<file path="src/rtl/fifo_uart_tx.sv">
// ============================================================================
// Module   : fifo_uart_tx
// Purpose  : Pops words from the async FIFO read side and sends UART frames.
// Revision : 1.0  initial release
// ============================================================================
`default_nettype none

module fifo_uart_tx #(
  parameter int DATA_WIDTH     = 8,
  parameter int PRESCALE_WIDTH = 6
) (
  input  logic                      clk,
  input  logic                      rst_n,
  input  logic                      empty,
  input  logic [DATA_WIDTH-1:0]     rd_data,
  output logic                      r_inc,
  input  logic                      tx_en,
  input  logic [PRESCALE_WIDTH-1:0] prescale,
  input  logic                      par_en,
  input  logic                      par_typ,
  output logic                      tx_out,
  output logic                      busy
);

  localparam int c_BIT_W = (DATA_WIDTH > 1) ? $clog2(DATA_WIDTH) : 1;

  typedef enum logic [2:0] {
    S_IDLE   = 3'd0,
    S_START  = 3'd1,
    S_DATA   = 3'd2,
    S_PARITY = 3'd3,
    S_STOP   = 3'd4
  } state_t;

  state_t                    r_state;
  logic [DATA_WIDTH-1:0]     r_shift;
  logic [c_BIT_W-1:0]        r_bit_cnt;
  logic [PRESCALE_WIDTH-1:0] r_cnt;
  logic [PRESCALE_WIDTH-1:0] r_pmax;
  logic                      r_par_en;
  logic                      r_par_bit;
  logic                      r_tx_out;
  logic                      r_busy;

  logic                      w_last;
  logic                      w_pop;
  logic [PRESCALE_WIDTH-1:0] w_pmax_in;
  logic [DATA_WIDTH-1:0]     w_shift_nxt;

  assign w_last      = (r_cnt == r_pmax);
  assign w_pop       = tx_en & ~empty & ((r_state == S_IDLE) | ((r_state == S_STOP) & w_last));
  // Reset gates the strobe so the FIFO never sees a pop while we are held in reset.
  assign r_inc       = w_pop & rst_n;
  assign w_pmax_in   = (prescale == '0) ? '0 : prescale - PRESCALE_WIDTH'(1);
  assign w_shift_nxt = r_shift >> 1;
  assign tx_out      = r_tx_out;
  assign busy        = r_busy;

  always_ff @(posedge clk or negedge rst_n) begin
    if (!rst_n) begin
      r_state   <= S_IDLE;
      r_shift   <= '0;
      r_bit_cnt <= '0;
      r_cnt     <= '0;
      r_pmax    <= '0;
      r_par_en  <= 1'b0;
      r_par_bit <= 1'b0;
      r_tx_out  <= 1'b1;
      r_busy    <= 1'b0;
    end else if (w_pop) begin
      r_state   <= S_START;
      r_shift   <= rd_data;
      r_bit_cnt <= '0;
      r_cnt     <= '0;
      r_pmax    <= w_pmax_in;
      r_par_en  <= par_en;
      r_par_bit <= (^rd_data) ^ par_typ;
      r_tx_out  <= 1'b0;
      r_busy    <= 1'b1;
    end else begin
      if (r_state != S_IDLE) begin
        r_cnt <= w_last ? '0 : r_cnt + PRESCALE_WIDTH'(1);
      end
      case (r_state)
        S_IDLE: begin
          r_tx_out <= 1'b1;
          r_busy   <= 1'b0;
        end
        S_START: begin
          if (w_last) begin
            r_state  <= S_DATA;
            r_tx_out <= r_shift[0];
          end
        end
        S_DATA: begin
          if (w_last) begin
            if (r_bit_cnt == c_BIT_W'(DATA_WIDTH - 1)) begin
              r_state  <= r_par_en ? S_PARITY : S_STOP;
              r_tx_out <= r_par_en ? r_par_bit : 1'b1;
            end else begin
              r_bit_cnt <= r_bit_cnt + c_BIT_W'(1);
              r_shift   <= w_shift_nxt;
              r_tx_out  <= w_shift_nxt[0];
            end
          end
        end
        S_PARITY: begin
          if (w_last) begin
            r_state  <= S_STOP;
            r_tx_out <= 1'b1;
          end
        end
        S_STOP: begin
          // A pop in the final stop cycle is handled above and chains frames.
          if (w_last) begin
            r_state  <= S_IDLE;
            r_tx_out <= 1'b1;
            r_busy   <= 1'b0;
          end
        end
        default: begin
          r_state  <= S_IDLE;
          r_tx_out <= 1'b1;
          r_busy   <= 1'b0;
        end
      endcase
    end
  end

endmodule

`default_nettype wire

</file>
<file path="config.mk">
export PLATFORM = asap7
export DESIGN_NAME = fifo_uart_tx
export DESIGN_NICKNAME = d
export VERILOG_FILES = /design/src/rtl/fifo_uart_tx.sv
export SDC_FILE = /design/constraint.sdc
export NUM_CORES = 1
export LEC_CHECK = 0
export BUFFER_PORTS_ARGS = -buffer_cell BUFx2_ASAP7_75t_R
export CAP_MARGIN = 20
export CORE_AREA = 1 1 8.1 8.3
export CORNER = WC
export DETAILED_ROUTE_END_ITERATION = 16
export DIE_AREA = 0 0 9.1 9.3
export PLACE_DENSITY = 0.78
export SLEW_MARGIN = 20
export SYNTH_ARGS = -nofsm -noshare
export SYNTH_HDL_FRONTEND = slang
export SYNTH_SLANG_ARGS = --single-unit
export TNS_END_PERCENT = 100
</file>
<file path="constraint.sdc">
# times in ps, capacitances in fF
create_clock -name clk -period 450 [get_ports clk]
set_input_delay 0 -clock clk [delete_from_list [all_inputs] [get_ports clk]]
set_output_delay 0 -clock clk [all_outputs]
set_load 1 [all_outputs]
</file>
---- After elaboration in Yosys (flattened, before gate mapping) ----
Cells that the tools add are included.
storage, ports and cells
  register bits after elaboration ......... 30
  input port bits ......................... 20
  output and inout bits ................... 3
  logic and storage cells ................. 77
cells by class
  $add $sub $neg .......................... 3
  equality and inequality tests ........... 15
  mux-type cells .......................... 30
  bitwise operators ....................... 7
  reduce and logical (&&, ||, !) cells .... 13
operators by type and width
  kind                   number
  $mux W3                11
  $mux W8                4
  $mux W6                4
  $ne A3 B3 Y1 const B   5
  $pmux W3 S5            1
  $mux W1                8
  $reduce_xor A8 Y1      1
  $add A6 B1 Y6 const B  1
  $eq A3 B2 Y1 const B   2
  $eq A3 B3 Y1 const B   2
  $eq A6 B6 Y1           1
  $logic_not A6 Y1       1
  $reduce_and A3 Y1      2
  $reduce_and A6 Y1      1
  $reduce_bool A2 Y1     3
  $sub A6 B1 Y6 const B  1
  $and A1 B1 Y1          4
  $ne A2 B2 Y1 const B   2
  $add A3 B1 Y3 const B  1
  $eq A3 B1 Y1 const B   1
  $logic_not A3 Y1       1
  $ne A3 B1 Y1 const B   1
  $pmux W1 S3            1
  $reduce_bool A3 Y1     1
  other kinds (8)        8

---- Depth between registers and ports, before layout ----
Gate-level depths: netlist of run 1.
  depth in word-level cells ............... 6
  mapped depth ............................ 7
  gate-level depth less buffers ........... 5

---- Worst setup path after synthesis of run 1 ----
Ideal clock, no wire load.
  path type ............................... reg2reg
  from .................................... reg r_cnt[2]
  to ...................................... reg r_state[0]
  setup time .............................. 33.0 ps
  data arrival time ....................... 383.9 ps
  required time ........................... 417.0 ps
  slack ................................... 33.1 ps
  cell stages (with the launch flop) ...... 8
  path buffers ............................ 2
  period minus slack after synthesis ...... 416.9 ps
  cells stage by stage .................... DFFASRHQNx1 > XNOR2x1 > AND4x2 > AO32x1 > BUFx6f > AND2x4 > AO32x1 > BUFx3
between the ends
  word-level cells in the longest chain between the ends .. 6
  elaborated cells between the ends (all ways) .. 12
  classes of those cells .................. eq/ne (7); mux (1); bitwise (3); reduce/logical (1)
ends and longest elaborated chain
  item                                                           RTL line  RTL
  from (decl)                                                    38        logic [PRESCALE_WIDTH-1:0] r_cnt;
  from (signal assigned)                                         82        r_cnt <= w_last ? '0 : r_cnt + PRESCALE_WIDTH'(1);
  $eq A6 B6 Y1 (*)                                               50        assign w_last = (r_cnt == r_pmax);
  $and A1 B1 Y1                                                  51        assign w_pop = tx_en & ~empty & ((r_state == S_IDLE) | ((r_state == S_STOP) & w_last));
  $or A1 B1 Y1                                                   51
  $and A1 B1 Y1                                                  51
  $ne A3 B3 Y1 (no line) / $ne A2 B2 Y1 (equally long branches)  --
  $reduce_and A6 Y1 (no line)                                    --
  to (signal assigned)                                           98        r_state <= r_par_en ? S_PARITY : S_STOP;
  to (decl)                                                      35        state_t r_state;
Mark *: on every way between the ends. The rest lies on a longest branch, timed or not.
A chain may end at the register's enable or synchronous reset.

---- Worst setup path after layout of run 1 ----
  from .................................... reg r_pmax[5]
  to ...................................... reg r_state[0]
between the ends
  word-level cells in the longest chain between the ends .. 6
  elaborated cells between the ends (all ways) .. 12
  classes of those cells .................. eq/ne (7); mux (1); bitwise (3); reduce/logical (1)
ends and longest elaborated chain
  item                                                           RTL line  RTL
  from (decl)                                                    39        logic [PRESCALE_WIDTH-1:0] r_pmax;
  from (signal assigned)                                         75        r_pmax <= w_pmax_in;
  $eq A6 B6 Y1 (*)                                               50
  $and A1 B1 Y1                                                  51
  $or A1 B1 Y1                                                   51
  $and A1 B1 Y1                                                  51
  $ne A3 B3 Y1 (no line) / $ne A2 B2 Y1 (equally long branches)  --
  $reduce_and A6 Y1 (no line)                                    --
Marked as above.

==> results.sh, run 1 <==
export IMPL_drc=0
export IMPL_synth_cells=191
export IMPL_cap_violations=0
export IMPL_place_hpwl_um=386
export IMPL_via_count=2111
export IMPL_drive_gt1_frac=0.428
export IMPL_grt_pass1_wl_um=848
export IMPL_synth_top_area_cell="DFFASRHQNx1"
export IMPL_layout_common_cells="69 x BUFx2, 30 x DFFASRHQNx1, 30 x TIEHIx1, 16 x INVx1, 16 x AND3x1"
export IMPL_hold_depth=4
export IMPL_internal_power_mw=0.0752
export IMPL_dieHeight_um=9.30
export IMPL_cp_arrival_ps=484
export IMPL_grt_usage=0.0799
export IMPL_finalSetupViolations=0
export IMPL_fp_row_count=26
export IMPL_grt_max_degree=22
export IMPL_io_buffer_count=22
export IMPL_fin_worst_skew_ps=6.53
export IMPL_root_buffer="BUFx2"
export IMPL_min_period_ps=437
export IMPL_avgSynthCellArea_um2=0.149
export IMPL_critPathKind="reg2reg"
export IMPL_critPathCaptureType="register"
export IMPL_drv_slew=0
export IMPL_post_route_period_util=0.971
export IMPL_syn_area_um2=28.5
export IMPL_first_iter_violations=41
export IMPL_h_tree_depth=2
export IMPL_initial_core_util=0.574
export IMPL_clkLatencyLatePin_ps=74
export IMPL_status="finished clean"
export IMPL_rr_worst_depth=6
export IMPL_wl_per_cell_um=1.54
export IMPL_multi_input_area_um2=15.2
export IMPL_wl_m2_um=192
export IMPL_cts_sinks=30
export IMPL_dr_wl_m3_um=256
export IMPL_powerDensity_nw_per_um2=2880
export IMPL_cts_resized=0
export IMPL_rsz0062_at_grt="no"
export IMPL_yosys_top_cells_area="DFFASRHQNx1 40%, AOI21x1 6.1%, AND3x1 4.9%"
export IMPL_combPwrFrac=0.154
export IMPL_gr_total_overflow=0
export IMPL_place_gp_congestion=0.521
export IMPL_worstPathMaxFanout=12
export IMPL_drt_pass1_iter_count=4
export IMPL_hold_end="r_pmax[3]"
export IMPL_timing_rr_start="r_pmax[5]"
export IMPL_cts_tree="done"
export IMPL_seq_area_frac_synth=0.399
export IMPL_ant_nets=0
export IMPL_peakVddDrop_mv=1.14
export IMPL_worstHoldStart="prescale[3]"
export IMPL_nets=304
export IMPL_pin_count=23
export IMPL_finalHoldViolations=0
export IMPL_fp_dieW_um=9.10
export IMPL_wl_um=520
export IMPL_reg2reg_slack_ps=13
export IMPL_synth_top_area_frac=0.399
export IMPL_numCtsBuffers=5
export IMPL_fill_cells=257
export IMPL_layout_commonest_cell="BUFx2"
export IMPL_core_area_um2=49.7
export IMPL_ys_ff_latch=30
export IMPL_clock_path_buffers=2
export IMPL_p_seq_frac=0.392
export IMPL_fin_cells=337
export IMPL_m4_length_um=54
export IMPL_pwr_share_clk=0.454
export IMPL_fin_tns_setup_ps=0
export IMPL_clkTransAtPathRegs_ps=45
export IMPL_seqCellArea_um2=11.4
export IMPL_p_switching_mw=0.0276
export IMPL_first_global_vias=1945
export IMPL_leakage_nw=443
export IMPL_post_drt_via_cell_ratio=6.26
export IMPL_die_area_um2=84.6
export IMPL_insertedDiodeCount=0
export IMPL_ys_types=36
export IMPL_dp_cells=300
export IMPL_swShare=0.267
export IMPL_slew_headroom=0.506
export IMPL_area_delta_synth_final_pct=25.9
export IMPL_crit_path_start_kind="register"
export IMPL_required_ps=496
export IMPL_timing_fmax_mhz=2290
export IMPL_ys_warn_count=1
export IMPL_rr_endpoint="r_state[0]"
export IMPL_worstHoldPathType="in2reg"
export IMPL_tightest_slew_ps=158
==> logic make-up (layout without fill, tap and decap cells) <==
logic type                Yosys count  after routing  share of synthesized area
buffers and inverters              26             91                     0.0675
other                               1             30                    0.00153
xor gates and xnor gates           19             19                      0.110
and+or+nand+nor                    64             64                      0.222
DFF                                30             30                      0.399
AOI/OAI and AO/OA                  51             51                      0.200
==> repair_timing <==
action,4_1_cts,5_1_grt
setup endpoints to repair,1,0
setup buffers,5,0
hold buffers,17,7
endpoints found under the hold margin,19,7
==> worst max-delay path by stage <==
stage                     startpoint         end  slack (ps)  cells after the start
after floorplan             r_cnt[2]  r_state[0]          33                      7
after global placement     r_pmax[4]   r_par_bit          21                      5
after detailed placement    r_cnt[4]   r_par_bit          18                      5
after CTS                  r_pmax[5]  r_state[0]          16                      6
after global routing       r_pmax[2]  r_state[0]           7                      6
final                      r_pmax[5]  r_state[0]          13                      6
==> power groups by stage <==
stage	logic, mW	registers [mW]	clock network [mW]
CTS	0.0149	0.0405	0.0469
global route	0.0166	0.0405	0.0490
floorplan	0.00785	0.0419	0
detailed placement	0.0129	0.0419	0
finish	0.0159	0.0405	0.0469
global placement	0.0128	0.0419	0
==> critical path, stage by stage, from the launching register on <==
cell         delay [ps]
DFFASRHQNx1         110
XNOR2x1              43
AND4x2               58
BUFx3                48
AO32x1               75
AND2x4               40
AO32x1               35
==> state kept, by name (all words and copies together), names as in the netlist <==
signal,count
busy,1
tx_out,1
r_par_en,1
r_bit_cnt,3
r_shift,8
r_pmax,6
r_cnt,6
r_par_bit,1
r_state,3
==> through the flow <==
stage / hold WS, ps / total power [mW] / instance area, µm² / setup WS, ps / util
CTS: 0.389 / 0.102 / 35.4 / 15.7 / 0.713
detailed placement: 10.8 / 0.0548 / 32.9 / 18.2 / 0.662
global route: 1.32 / 0.106 / 35.9 / 6.55 / 0.723
global placement: 11.4 / 0.0546 / 32.9 / 20.9 / 0.662
floorplan: -42.8 / 0.0497 / 29.8 / 33.1 / -
finish: 2.59 / 0.103 / 35.9 / 12.9 / 0.723
==> cell type report <==
cell class	count	share of cell area
tie cells	30	0.0366
flip-flops and latches	30	0.317
well taps	52	0.0422
clock buffers	8	0.0248
inverters	16	0.0195
multi-input cells	134	0.423
repair buffers	67	0.137
==> cells in the mapped netlist (all sizes together) <==
cell type  count
OR5            1
BUF           10
INV           16
AO32           2
AO22           2
AND4          13
AOI21         15
OA21           7
TIEHI          1
AOI22          1
OR3            8
NOR3           1
OR2            3
OAI21          4
NAND2         10
DFFASRHQN     30
OR4            2
AO31           1
AO21          16
XOR2           5
AND3          16
OA211          3
NOR2           4
NAND3          1
XNOR2         14
AND2           5
==> layer usage <==
metal | track usage | up-vias | share of wire
M3 | 0.154 | 120 | 0.49
M6 | 0 | 0 | 0
M1 | - | 811 | -
M4 | 0.0282 | 16 | 0.10
M5 | 0.0275 | 0 | 0.029
M2 | 0.183 | 1164 | 0.37
M7 | 0 | - | 0
No activity file was read; power rests on OpenSTA's default activity.
==> inputs of run 2 (changes only) <==
--- a/config.mk
+++ b/config.mk
@@ -7,11 +7,14 @@
 export LEC_CHECK = 0
 export BUFFER_PORTS_ARGS = -buffer_cell BUFx2_ASAP7_75t_R
 export CAP_MARGIN = 20
-export CORE_AREA = 1 1 8.1 8.3
+export CELL_PAD_IN_SITES_DETAIL_PLACEMENT = 0
+export CELL_PAD_IN_SITES_GLOBAL_PLACEMENT = 1
+export CORE_AREA = 1 1 8.9 9.1
 export CORNER = WC
 export DETAILED_ROUTE_END_ITERATION = 16
-export DIE_AREA = 0 0 9.1 9.3
-export PLACE_DENSITY = 0.78
+export DIE_AREA = 0 0 9.9 10.1
+export PLACE_DENSITY = 0.77
+export RECOVER_POWER = 25
 export SLEW_MARGIN = 20
 export SYNTH_ARGS = -nofsm -noshare
 export SYNTH_HDL_FRONTEND = slang
==> run 2 against run 1 <==
Global-route usage fell by 1.0 points. Power fell by 2.2%. Sequential share of layout area fell by 0.66 points. Routed wire length fell by 0.19%. Flip-flop and latch count did not move. Register-to-register slack improved by 8 ps. Worst hold slack improved by 1.1 ps. Critical endpoint is now r_inc. Setup slack improved by 4.4 ps. Highest routed layer unchanged. Final area rose by 2.1%.
==> results.sh, run 2 (synthesis gave the netlist of run 1 again) <==
export IMPL_io_buffer_count=22
export IMPL_fp_dieW_um=9.90
export IMPL_post_route_period_util=0.961
export IMPL_tightest_slew_ps=172
export IMPL_total_power_mw=0.101
export IMPL_grt_usage=0.0698
export IMPL_cap_violations=0
export IMPL_finish_instance_area_um2=36.7
export IMPL_clkTransAtPathRegs_ps=45
export IMPL_seqCellArea_um2=11.4
export IMPL_internal_power_mw=0.0728
export IMPL_crit_family="flip-flops"
export IMPL_swShare=0.275
export IMPL_clkLatencyLatePin_ps=75
export IMPL_drive_gt1_frac=0.444
export IMPL_multi_input_area_um2=15.2
export IMPL_initial_core_util=0.465
export IMPL_fin_tns_setup_ps=0
export IMPL_cts_sinks=30
export IMPL_gr_total_overflow=0
export IMPL_critPathBufInv=2
export IMPL_required_ps=450
export IMPL_via_count=2078
export IMPL_first_iter_violations=52
export IMPL_powerDensity_nw_per_um2=2760
export IMPL_numCtsBuffers=5
export IMPL_p_seq_frac=0.401
export IMPL_fill_cells=344
export IMPL_layout_common_cells="77 x BUFx2, 30 x DFFASRHQNx1, 30 x TIEHIx1, 16 x INVx1, 16 x AND3x1"
export IMPL_crit_path_start_kind="register"
export IMPL_leakage_nw=457
export IMPL_top_register="r_shift"
export IMPL_insertedDiodeCount=0
export IMPL_wl_um=519
export IMPL_path_cells="XNOR2x1 > AND4x2 > AO21x2 > BUFx3 > AND3x1 > BUFx2"
export IMPL_h_tree_depth=2
export IMPL_drt_pass1_iter_count=4
export IMPL_cts_tree="done"
export IMPL_post_drt_via_cell_ratio=5.92
export IMPL_place_gp_congestion=0.547
export IMPL_first_global_vias=1986
export IMPL_fin_worst_skew_ps=6.75
export IMPL_finalSetupViolations=0
export IMPL_worstPathMaxFanout=9
export IMPL_peakVddDrop_mv=0.678
export IMPL_area_delta_synth_final_pct=28.5
export IMPL_placed_area_um2=33.1
export IMPL_fp_row_count=29
export IMPL_cp_arrival_ps=433
export IMPL_slowest_stage="DFFASRHQNx1"
export IMPL_grt_pass1_wl_um=885
export IMPL_clock_path_buffers=2
export IMPL_nets=312
export IMPL_worstHoldPathType="in2reg"
export IMPL_reg_largest_list="r_shift: 8 flops, r_cnt: 6 flops, r_pmax: 6 flops"
export IMPL_dieHeight_um=10.1
export IMPL_drv_slew=0
export IMPL_status="finished clean"
export IMPL_root_buffer="BUFx2"
export IMPL_ant_nets=0
export IMPL_min_period_ps=433
export IMPL_layout_commonest_cell="BUFx2"
export IMPL_holdWs_ps=3.68
export IMPL_place_hpwl_um=377
export IMPL_p_switching_mw=0.0278
export IMPL_pwr_share_clk=0.441
export IMPL_grt_max_degree=20
export IMPL_wl_per_cell_um=1.48
export IMPL_critPathKind="reg2out"
export IMPL_critPathCaptureType="output pin"
export IMPL_pin_count=23
export IMPL_largest_reg_flops=8
export IMPL_slowest_delay_ps=106
export IMPL_combPwrFrac=0.158
export IMPL_die_area_um2=100
export IMPL_finalHoldViolations=0
export IMPL_slew_headroom=0.463
export IMPL_drc=0
export IMPL_rsz0062_at_grt="no"
export IMPL_timing_fmax_mhz=2310
export IMPL_core_area_um2=61.3
run 2: changes by cell type in the layout (fill, tap and decap cells not counted), sizes merged:
cell	change
BUF	+8
run 2: repair_timing:
action	4_1_cts	5_1_grt
setup buffers	9	0
hold buffers	24	3
hold endpoints to repair	29	3
gates resized for setup	0	0
endpoints found under the setup margin	1	0
run 2: area by class of cell:
cell class,instances,share of cell area
inverter,16,0.0191
sequential,30,0.310
clock buffer,8,0.0223
tie,30,0.0358
tap,58,0.0461
timing repair buffer,75,0.152
multi-input combinational,134,0.414
run 2: final timing paths:
check,to,start,cells past startpoint,slack [ps]
min in group asynchronous,r_pmax[5],rst_n,5,20
worst min-delay path,r_pmax[1],prescale[1],4,4
max in group asynchronous,tx_out,rst_n,5,346
worst max register to register,r_par_bit,r_cnt[4],6,21
worst min register to register,busy,busy,1,83
worst max-delay path,r_inc,r_pmax[1],6,17
run 2: worst register-to-register path, stage delays in order, from the launching register on:
cell         delay, ps
DFFASRHQNx1        117
XNOR2x1             44
AND2x2              36
AO21x2              43
BUFx6f              32
NAND2x2             68
OA21x2              63
run 2: metal layers:
metal  track usage  up-vias  wire length (µm)
M3           0.143       93               259
M7               0        -                 0
M5          0.0263        0                16
M2           0.150     1145               205
M1               -      826                 -
M6               0        0                 0
M4          0.0215       14                38
run 2: power by group through the flow:
stage / Sequential [mW] / Combinational, mW / Clock [mW]
5_1_grt: 0.0405 / 0.0169 / 0.0473
3_5_place_dp: 0.0419 / 0.0129 / 0
6_report: 0.0405 / 0.0160 / 0.0446
2_1_floorplan: 0.0419 / 0.00785 / 0
3_3_place_gp: 0.0419 / 0.0129 / 0
4_1_cts: 0.0405 / 0.0156 / 0.0451
run 2: per-stage QoR:
step                      cells  utilization  worst slack [ps]
after floorplan             220            -              33.1
after global placement      307        0.541              28.8
after detailed placement    307        0.541              23.7
after CTS                   348        0.594              17.0
after global routing        351        0.598             0.387
final                       351        0.598              17.3
